==> src/rtl/dma_pkg.sv <==
// Shared DMA definitions: FSM state encoding and default geometry, used by
// both the read and write DMA engines.
package dma_pkg;

  typedef enum logic [1:0] {
    IDLE  = 2'd0,
    WRITE = 2'd1,
    DONE  = 2'd2
  } dma_state_t;

  localparam int DMA_WORD_SIZE         = 16;
  localparam int DMA_MEM_ADDRESS_WIDTH = 10;
  localparam int DMA_BUFFER_SIZE       = 120;

endpackage : dma_pkg

==> src/rtl/dma_writer.sv <==
// Write-side DMA: streams the first N words of a local result buffer into
// word-addressed memory, one word per clock from a latched base address,
// then pulses o_done for one cycle.
module dma_writer
  import dma_pkg::*;
#(
  parameter int BUFFER_SIZE       = DMA_BUFFER_SIZE,
  parameter int WORD_SIZE         = DMA_WORD_SIZE,
  parameter int MEM_ADDRESS_WIDTH = DMA_MEM_ADDRESS_WIDTH
) (
  input  logic                                   clk,
  input  logic                                   rst_n,
  input  logic                                   i_write,
  input  logic [MEM_ADDRESS_WIDTH-1:0]           i_address,
  input  logic [MEM_ADDRESS_WIDTH-1:0]           i_count,
  input  logic [0:BUFFER_SIZE-1][WORD_SIZE-1:0]  i_buffer,
  output logic [MEM_ADDRESS_WIDTH-1:0]           o_mem_addr,
  output logic [WORD_SIZE-1:0]                   o_mem_data,
  output logic                                   o_mem_we,
  output logic                                   o_busy,
  output logic                                   o_done
);

  localparam int IDX_W = $clog2(BUFFER_SIZE + 1);
  localparam logic [MEM_ADDRESS_WIDTH-1:0] BUF_MAX_ADDR = MEM_ADDRESS_WIDTH'(BUFFER_SIZE);
  localparam logic [IDX_W-1:0]             BUF_MAX_IDX  = IDX_W'(BUFFER_SIZE);

  dma_state_t                   state_q;
  // idx_q counts words already issued; it doubles as the index of the next word.
  logic [IDX_W-1:0]             idx_q;
  logic [IDX_W-1:0]             cnt_q;
  logic [MEM_ADDRESS_WIDTH-1:0] base_q;
  logic [MEM_ADDRESS_WIDTH-1:0] mem_addr_q;
  logic [WORD_SIZE-1:0]         mem_data_q;
  logic                         mem_we_q;
  logic                         busy_q;
  logic                         done_q;

  logic [IDX_W-1:0]             cnt_d;

  // Clamp the requested length to the buffer size so the word mux never goes out of range.
  always_comb begin
    // NOTE: assign a default first so every path drives cnt_d and no latch is inferred.
    cnt_d = IDX_W'(i_count);
    if (i_count > BUF_MAX_ADDR) begin
      cnt_d = BUF_MAX_IDX;
    end
  end

  // Transfer FSM with registered memory-port outputs; the first word is issued on the start edge.
  always_ff @(posedge clk) begin
    if (!rst_n) begin
      // NOTE: sequential state uses non-blocking assignments so all registers update together.
      state_q    <= IDLE;
      idx_q      <= '0;
      cnt_q      <= '0;
      base_q     <= '0;
      mem_addr_q <= '0;
      mem_data_q <= '0;
      mem_we_q   <= 1'b0;
      busy_q     <= 1'b0;
      done_q     <= 1'b0;
    end else begin
      mem_we_q <= 1'b0;
      done_q   <= 1'b0;
      case (state_q)
        IDLE: begin
          if (i_write) begin
            base_q <= i_address;
            cnt_q  <= cnt_d;
            busy_q <= 1'b1;
            if (cnt_d != '0) begin
              state_q    <= WRITE;
              mem_we_q   <= 1'b1;
              mem_addr_q <= i_address;
              mem_data_q <= i_buffer[0];
              idx_q      <= IDX_W'(1);
            end else begin
              state_q <= DONE;
              done_q  <= 1'b1;
              idx_q   <= '0;
            end
          end
        end
        WRITE: begin
          if (idx_q == cnt_q) begin
            state_q <= DONE;
            done_q  <= 1'b1;
          end else begin
            mem_we_q   <= 1'b1;
            mem_addr_q <= base_q + MEM_ADDRESS_WIDTH'(idx_q);
            mem_data_q <= i_buffer[idx_q];
            idx_q      <= idx_q + IDX_W'(1);
          end
        end
        DONE: begin
          state_q <= IDLE;
          busy_q  <= 1'b0;
        end
        default: begin
          state_q <= IDLE;
          busy_q  <= 1'b0;
        end
      endcase
    end
  end

  assign o_mem_addr = mem_addr_q;
  assign o_mem_data = mem_data_q;
  assign o_mem_we   = mem_we_q;
  assign o_busy     = busy_q;
  assign o_done     = done_q;

endmodule : dma_writer

==> config.mk <==
export PLATFORM = ihp-sg13g2
export DESIGN_NAME = dma_writer
export DESIGN_NICKNAME = d
export VERILOG_FILES = /design/src/rtl/dma_pkg.sv /design/src/rtl/dma_writer.sv
export SDC_FILE = /design/constraint.sdc
export NUM_CORES = 1
export LEC_CHECK = 0
export ABC_AREA = 1
export BUFFER_PORTS_ARGS = -buffer_cell sg13g2_buf_4
export CAP_MARGIN = 20
export CORE_AREA = 18 18 663 666
export CTS_CLUSTER_SIZE = 6
export DETAILED_ROUTE_END_ITERATION = 16
export DIE_AREA = 0 0 681 684
export GPL_TIMING_DRIVEN = 0
export SETUP_SLACK_MARGIN = 0.05
export SLEW_MARGIN = 20
export SYNTH_ARGS = -nofsm -noshare
export SYNTH_HDL_FRONTEND = slang
export SYNTH_SLANG_ARGS = --single-unit
export TNS_END_PERCENT = 10
==> constraint.sdc <==
create_clock -name clk -period 2.11 [get_ports clk]
set_input_delay 0.633 -clock clk [delete_from_list [all_inputs] [get_ports clk]]
set_output_delay 0.633 -clock clk [all_outputs]
set_load 0.01 [all_outputs]
Word-level counts from Yosys, hierarchy flattened
Index checks and enable logic that the tools add are counted.
- word-level logic and storage cells: 59
- output and inout bits: 29
- register bits after elaboration: 55
- reduce and logical (&&, ||, !) cells: 8
- bitwise operators: 2
- $lt $le $gt $ge: 2
- add/sub/neg operators: 2
- muxes and demuxes: 30
- equality and inequality tests: 6
- operator list (operator ; count):
    $bmux 16 s7 ; 1
    $mux 16 ; 5
    $pmux 16 s2 ; 1
    $mux 10 ; 3
    $mux 7 ; 3
    $pmux 10 s2 ; 1
    $pmux 7 s2 ; 1
    $add 10x7->10 ; 1
    $gt 10x7->1 const B ; 1
    $ge 8x8->1 const B ; 1
    $mux 1 ; 8
    $ne 2x2->1 const B ; 4
    $not 7->8 ; 1
    $add 7x1->7 const B ; 1
    $eq 7x7->1 ; 1
    $reduce_bool 7->1 ; 1
    $mux 2 ; 3
    $pmux 1 s2 ; 3
    $reduce_and 2->1 ; 3
    $pmux 2 s2 ; 1
    $reduce_and 4->1 ; 1
    $reduce_and 3->1 ; 1
    $eq 2x1->1 const B ; 1
    $logic_not 2->1 ; 1
    other kinds (2) ; 2

Longest topological paths before layout
Gate-level depths: netlist of the first run.
- depth after elaboration: 6
- depth in mapped cells: 16
- mapped depth without buffers: 14

Worst setup path after synthesis of the first run
Ideal clock, no wire load.
- path kind: input -> register
- start point: in i_count[8]
- end point: reg mem_data_q[12], in the netlist o_mem_data[12]
- data required time: 1.981 ns
- setup time: 0.129 ns
- cell stages on the path: 12
- setup slack: 0.487 ns
- path buffers: 3
- arrival: 1.494 ns
- cell sequence: or3_1 > buf_1 > nor2_1 > nand2_1 > nand2_1 > nand2_1 > buf_4 > inv_4 > buf_4 > a21oi_1 > o21ai_1 > a21oi_2
- word-level cells in the longest chain between the ends: 5
- ends and longest elaborated chain (item ; line ; RTL):
    start, declared ; dma_writer.sv:15 ; input logic [MEM_ADDRESS_WIDTH-1:0] i_count,
    $gt 10x7->1 ; dma_writer.sv:45 ; if (i_count > BUF_MAX_ADDR) begin
    $mux 7 ; dma_writer.sv:45 ;
    $reduce_bool 7->1 ; dma_writer.sv:72 ; if (cnt_d != '0) begin
    $ne 2x2->1 (no line) ; n/a ;
    $reduce_and 4->1 (no line) ; n/a ;
    end signal, assigned ; dma_writer.sv:76 ; mem_data_q <= i_buffer[0];
    end signal, assigned ; dma_writer.sv:92 ; mem_data_q <= i_buffer[idx_q];
    end, declared ; dma_writer.sv:34 ; logic [WORD_SIZE-1:0] mem_data_q;
No other way between the ends.
A chain may end at the register's enable or synchronous reset.

Final worst setup path of the first run
- start point: reg idx_q[1]
- end point: reg mem_data_q[2], in the netlist o_mem_data[2]
- word-level cells in the longest chain between the ends: 6
- ends and longest elaborated chain (item ; line ; RTL):
    start, declared ; dma_writer.sv:30 ; logic [IDX_W-1:0] idx_q;
    start signal, assigned ; dma_writer.sv:93 ; idx_q <= idx_q + IDX_W'(1);
    $not 7->8 (implied by the code) ; dma_writer.sv:92 ;
    $bmux 16 s7 ; dma_writer.sv:92 ;
    $mux 16 (implied by the code) (2 in a row) ; dma_writer.sv:92 ;
    $mux 16 ; dma_writer.sv:86 ; if (idx_q == cnt_q) begin
    $pmux 16 s2 ; dma_writer.sv:66 ; case (state_q)
Parallel ways exist; a longest one is shown, timed or not. The select of a mux whose other input is x is not followed.

==> impl_metrics.env, run 1 <==
export IMPL_multi_input_area_mm2=0.0306
export IMPL_ant_nets=0
export IMPL_cpMaxStageDelayCell="a221oi_1"
export IMPL_final_max_slew_violation_count=0
export IMPL_layout_nets=8370
export IMPL_final_setup_worst_slack_ns=-1.43
export IMPL_end_kind="register"
export IMPL_final_util=0.182
export IMPL_grt_pass1_vias=42200
export IMPL_insertion_delay_ns=0.17
export IMPL_drc=0
export IMPL_power_mw=13.5
export IMPL_drive_gt1_frac=0.418
export IMPL_ys_warn_count=1
export IMPL_synth_xor_area_frac=0.00360
export IMPL_ctsHtreeMaxLevel=3
export IMPL_ioPinCount=1972
export IMPL_rsz0062_at_grt="true"
export IMPL_synth_area_per_cell_um2=10.2
export IMPL_root_buffer="buf_16"
export IMPL_die_w_um=681
export IMPL_synth_cell_area_mm2=0.0403
export IMPL_crit_required_ns=2.15
export IMPL_dp_slack_ns=-3.27
export IMPL_seq_area_mm2=0.00270
export IMPL_hold_viol=0
export IMPL_ys_types=36
export IMPL_grtUsageTotal=0.186
export IMPL_synth_area_leaders="nand3_1 (24%), nand2b_1 (17%), a21oi_1 (12%)"
export IMPL_gp_congestion=0.628
export IMPL_arrival_ns=3.58
export IMPL_vias=47200
export IMPL_drtIter0Drc=7755
export IMPL_worstSetupStartpoint="idx_q[1]"
export IMPL_min_period_over_period=1.68
export IMPL_crit_path_max_incr_delay_ns=0.93
export IMPL_violations="max-fanout violations, negative setup slack"
export IMPL_rows=171
export IMPL_worstReg2RegStart="idx_q[1]"
export IMPL_synth_compound_area_frac=0.209
export IMPL_grt_ovfl_total=0
export IMPL_fin_crit_ns=3.54
export IMPL_critPathMostFrequentCell="buf_8"
export IMPL_synthMuxAreaShare=0
export IMPL_synth_seq_cells=55
export IMPL_start_kind="register"
export IMPL_hp_class="reg2reg"
export IMPL_max_slew_worst_pin_slew_ns=1.15
export IMPL_cts_sinks=55
export IMPL_p_leak_nw=21800
export IMPL_first_pass_iters=5
export IMPL_fmax_ghz=0.282
export IMPL_yosys_top_cells_count="nand3_1 (1,073), nand2b_1 (757), a21oi_1 (523)"
export IMPL_hpwl_mm=634
export IMPL_cts_buffers=9
export IMPL_yosys_area_top_type="nand3_1"
export IMPL_n_tap_cell=0
export IMPL_cap_violations=0
export IMPL_cts_path_max_buffers=2
export IMPL_die_area_mm2=0.466
export IMPL_powerDensity_mw_per_mm2=178
export IMPL_setup_viol=16
export IMPL_status="finished with violations"
export IMPL_crit_type="reg2reg"
export IMPL_wire_per_inst_um=108
export IMPL_worst_path_max_fanout=8
export IMPL_synth_comb_area_leader="simple AND/OR/NAND/NOR gates"
export IMPL_synth_most_common_cell="nand3_1"
export IMPL_drt_total_wl_mm=700
export IMPL_die_height_um=684
export IMPL_antenna_found_initial=150
export IMPL_synthFlopType="dfrbpq_1"
export IMPL_portBuffers=1970
export IMPL_synth_cells=3947
export IMPL_worstHoldStart="cnt_q[2]"
export IMPL_cts_hold_buf=0
export IMPL_start_util=0.0968
export IMPL_synth_top_area_frac=0.241
export IMPL_grt_pass1_wl_mm=795
export IMPL_vdd_drop_max_v=0.00907
export IMPL_fillCellCount=30900
export IMPL_synthSimpleGateAreaFrac=0.540
export IMPL_grt_max_degree=11
export IMPL_vias_per_cell=7.26
export IMPL_critical_path_cell_chain="buf_16 -> buf_8 -> nand2_2 -> inv_4 -> buf_16 -> buf_8 -> buf_2 -> buf_8 -> buf_1 -> a221oi_1 -> nor2_1 -> a21oi_1 -> nand2b_1 -> nand3_1 -> nand3_1 -> nand2_1 -> a21oi_1"
export IMPL_areaGrowthSynthToFinish_pct=88.1
export IMPL_max_slew_margin_rel=0.540
export IMPL_fin_tns_setup_ns=-18.77
export IMPL_clk_pin_slew_worst_paths_ns=0.03
export IMPL_core_area_mm2=0.417
export IMPL_ys_seq_area_frac=0.0668
export IMPL_skew_ns=0.00331
export IMPL_drv_fanout=14
export IMPL_tritoncts="done"
export IMPL_whs_ns=0.314
[metal layers]
| layer | part of all wire | routed length [um] | vias up | track usage |
|---|---|---|---|---|
| Metal2 | 0.44 | 308000 | 23300 | 0.399 |
| Metal1 | - | - | 18700 | - |
| Metal3 | 0.44 | 310000 | 4584 | 0.301 |
| Metal4 | 0.093 | 65100 | 685 | 0.0391 |
| Metal5 | 0.026 | 17900 | - | 0.0140 |
[cells in the final DEF (no fill, tap or decap), types with 3 or more instances in the layout]
master     count
nand2_2       21
a21oi_1      507
or2_1         13
antennanp     78
a21oi_2       23
a22oi_1      175
buf_1        221
xor2_1         4
nand3b_1      43
a21o_1        17
buf_2        238
nor2b_1       17
inv_1        142
nor4_1         3
inv_4          3
xnor2_1        6
tiehi         55
dfrbpq_1      53
nand3_1     1073
nor2_2        20
and3_1         4
a221oi_1       4
buf_4       2142
nand2b_1     756
nor2_1        71
buf_8        161
nand2_1      386
and2_1        17
inv_2          4
nor3_1        18
buf_16        50
inv_8          3
nor3_2        15
o21ai_1      151
[worst max-delay path: cells and delay by family (launching register included)]
kind,cells,cell delay [ns]
flip-flops,1,0.20
AO/OA/AOI/OAI,3,1.15
buffers and inverters,8,1.05
AND/OR/NAND/NOR,6,0.97
[power breakdown]
group	internal, mW	switching, mW
sequential	1.56	0.0529
clock	0.622	0.346
combinational	4.12	6.79
[path summary, 6_finish.rpt]
kind | endpoint | slack, ns | cells past startpoint
max | o_mem_data[2] | -1.43 | 17
min | cnt_q[2] | 0.31 | 2
max reg2reg | o_mem_data[2] | -1.43 | 17
min reg2reg | cnt_q[2] | 0.31 | 2
[sequential cells by signal (all words and copies together), names as in the netlist, 2 cells and up]
register and count:
base_q 10, state_q 2, o_mem_addr 10, o_mem_data 16, cnt_q 7, idx_q 7
[logic make-up after synthesis]
kind of cell	Yosys count
AOI/OAI and AO/OA	879
xor gates and xnor gates	10
buffers and inverters	539
DFF	55
other	1
and+or+nand+nor	2463
[final cells by class]
cell class / count / area share
repair buffers: 2416 / 0.444
multi-input cells: 3352 / 0.403
plain buffers: 387 / 0.0895
flip-flops and latches: 55 / 0.0356
inverters: 151 / 0.0116
diodes: 78 / 0.00560
clock buffers: 9 / 0.00538
tie cells: 55 / 0.00526
clock inverters: 1 / 0.0000717
[what timing repair did]
item / in CTS / in global routing
pin swaps: 84 / 29
setup endpoints to repair: 35 / 22
setup buffers: 41 / 11
resized for setup: 398 / 33
cloned: 0 / 0
[through the flow]
stage | cell area (um^2) | cells
detailed placement | 72500 | 6364
global route | 75500 | 6438
global placement | 69300 | 5971
finish | 75900 | 6504
floorplan | 40700 | 4001
CTS | 75200 | 6415
Power figures use the tool's default switching activity.
==> run 2: changes to the inputs <==
--- a/config.mk
+++ b/config.mk
@@ -9,11 +9,10 @@
 export BUFFER_PORTS_ARGS = -buffer_cell sg13g2_buf_4
 export CAP_MARGIN = 20
 export CORE_AREA = 18 18 663 666
-export CTS_CLUSTER_SIZE = 6
 export DETAILED_ROUTE_END_ITERATION = 16
 export DIE_AREA = 0 0 681 684
 export GPL_TIMING_DRIVEN = 0
-export SETUP_SLACK_MARGIN = 0.05
+export SETUP_SLACK_MARGIN = 0.4
 export SLEW_MARGIN = 20
 export SYNTH_ARGS = -nofsm -noshare
 export SYNTH_HDL_FRONTEND = slang
==> run 2 against run 1 <==
  * The flow still finishes with violations (max-fanout violations, negative setup slack)
  * Sequential power about the same
  * Clock power hardly changed
  * Non-clock buffer count grew 22
  * Total power increased by 1.3%
  * Clock-buffer cell count did not move
  * Combinational power about the same
  * Routed wire length about the same
  * First-iteration DRC count down 0.10%
  * Critical path depth is 1 higher
  * Critical endpoint unchanged
  * Largest cell class unchanged
  * Highest routed layer unchanged
==> impl_metrics.env, run 2 (synthesis gave the netlist of run 1 again) <==
export IMPL_status="finished with violations"
export IMPL_violations="max-fanout violations, negative setup slack"
export IMPL_crit_type="reg2reg"
export IMPL_pwr_share_seq=0.118
export IMPL_max_slew_worst_pin_slew_ns=1.12
export IMPL_clock_power_share=0.072
export IMPL_n_tap_cell=0
export IMPL_clk_pin_slew_worst_paths_ns=0.03
export IMPL_worst_path_max_fanout=8
export IMPL_end_kind="register"
export IMPL_final_setup_worst_slack_ns=-1.35
export IMPL_largest_reg_flops=16
export IMPL_start_kind="register"
export IMPL_arrival_ns=3.51
export IMPL_powerDensity_mw_per_mm2=177
export IMPL_drv_fanout=9
export IMPL_cts_path_max_buffers=2
export IMPL_ant_nets=0
export IMPL_drt_total_wl_mm=700
export IMPL_rows=171
export IMPL_cts_hold_buf=0
export IMPL_insertion_delay_ns=0.17
export IMPL_grt_ovfl_total=0
export IMPL_tritoncts="done"
export IMPL_vias_per_cell=7.24
export IMPL_die_area_mm2=0.466
export IMPL_portBuffers=1970
export IMPL_stdcell_count=6538
export IMPL_fin_crit_ns=3.46
export IMPL_drive_gt1_frac=0.426
export IMPL_drc=0
export IMPL_first_pass_iters=6
export IMPL_ioPinCount=1972
export IMPL_vias=47300
export IMPL_drtIter0Drc=7747
export IMPL_placed_cells=6364
export IMPL_areaGrowthSynthToFinish_pct=91.7
export IMPL_setup_viol=16
export IMPL_core_area_mm2=0.417
export IMPL_cts_sinks=55
export IMPL_skew_ns=0.00324
export IMPL_cts_buffers=9
export IMPL_start_util=0.0968
export IMPL_rsz0062_at_grt="true"
export IMPL_p_leak_nw=21800
export IMPL_final_max_slew_violation_count=0
export IMPL_grt_pass1_wl_mm=795
export IMPL_wire_per_inst_um=107
export IMPL_switchingPower_mw=7.20
export IMPL_final_common_cell="buf_4"
export IMPL_die_height_um=684
export IMPL_mostFrequentLayoutCells="buf_4 (2,160), nand3_1 (1,073), nand2b_1 (756)"
export IMPL_fin_tns_setup_ns=-17.22
export IMPL_combPwrFrac=0.810
export IMPL_hp_class="reg2reg"
export IMPL_crit_required_ns=2.15
export IMPL_hpwl_mm=634
export IMPL_grt_max_degree=11
export IMPL_cap_violations=0
export IMPL_max_slew_margin_rel=0.552
export IMPL_intPower_mw=6.47
export IMPL_fmax_ghz=0.289
export IMPL_antenna_found_initial=148
export IMPL_hold_viol=0
export IMPL_grt_pass1_vias=42200
export IMPL_die_w_um=681
export IMPL_ctsHtreeMaxLevel=3
export IMPL_final_util=0.186
export IMPL_root_buffer="buf_16"
export IMPL_layout_nets=8392
export IMPL_grtUsageTotal=0.186
export IMPL_gp_congestion=0.628
export IMPL_p_sw_frac=0.526
export IMPL_vdd_drop_max_v=0.00908
export IMPL_min_period_over_period=1.64
-- run 2: changes by cell type in the layout (fill, tap and decap cells not counted), moves of 11 or more --
cell       before   now
buf_2         238   227
buf_1         221   196
buf_8         161   184
buf_4        2142  2160
buf_16         50    67
antennanp      78    90
-- run 2: what timing repair did --
action | CTS | global route
endpoints found under the setup margin | 37 | 41
resized for setup | 402 | 201
setup buffers | 41 | 32
gates cloned | 0 | 0
pin swaps | 84 | 64
hold endpoints to repair | 0 | 0
-- run 2: area by class of cell --
cell class	count	area, um^2
Fill cell	30800	339000
Timing Repair Buffer	2437	34700
Multi-Input combinational cell	3352	30600
Buffer	388	7080
Sequential cell	55	2700
Inverter	151	900
Antenna cell	90	490
Clock buffer	9	408
Tie cell	55	399
Clock inverter	1	5.44
-- run 2: routing by layer --
metal	vias up	track usage	wire, um
Metal4	694	0.0391	67400
Metal1	18700	-	-
Metal3	4677	0.301	309000
Metal2	23200	0.399	305000
Metal5	-	0.0140	18200
-- run 2: worst paths after layout --
check | slack, ns | from | to | depth (start not counted)
hold reg to reg | 0.31 | cnt_q[2] | cnt_q[2] | 2
hold / removal | 0.31 | cnt_q[2] | cnt_q[2] | 2
setup / recovery | -1.35 | idx_q[1] | o_mem_data[2] | 18
setup reg to reg | -1.35 | idx_q[1] | o_mem_data[2] | 18
-- run 2: critical path, cell delays in order, from the launching register on --
cell and delay, ns:
dfrbpq_2 0.19, buf_16 0.08, buf_16 0.08, buf_1 0.07, nand2_2 0.06, inv_4 0.05
buf_16 0.09, buf_8 0.10, buf_2 0.21, buf_8 0.14, buf_1 0.30, a221oi_1 0.83
nor2_1 0.28, a21oi_1 0.13, nand2b_1 0.07, nand3_1 0.04, nand3_1 0.35, nand2_1 0.14
a21oi_1 0.08
-- run 2: power by group through the flow --
stage	Sequential (mW)	Combinational, mW	Clock, mW
6_report	1.61	11.1	0.990
5_1_grt	1.61	11.5	0.993
4_1_cts	1.61	10.7	0.957
3_5_place_dp	1.62	10.4	0
3_3_place_gp	1.61	9.48	0
2_1_floorplan	1.62	3.22	0
-- run 2: per-stage QoR --
step	area (um^2)	setup slack, ns	total power, mW	hold slack [ns]
finish	77300	-1.35	13.7	0.314
global route	76900	-1.43	14.1	0.325
CTS	75200	-1.41	13.2	0.310
detailed placement	72500	-3.27	12.0	0.301
global placement	69300	-1.73	11.1	0.294
floorplan	40700	0.487	4.84	0.277
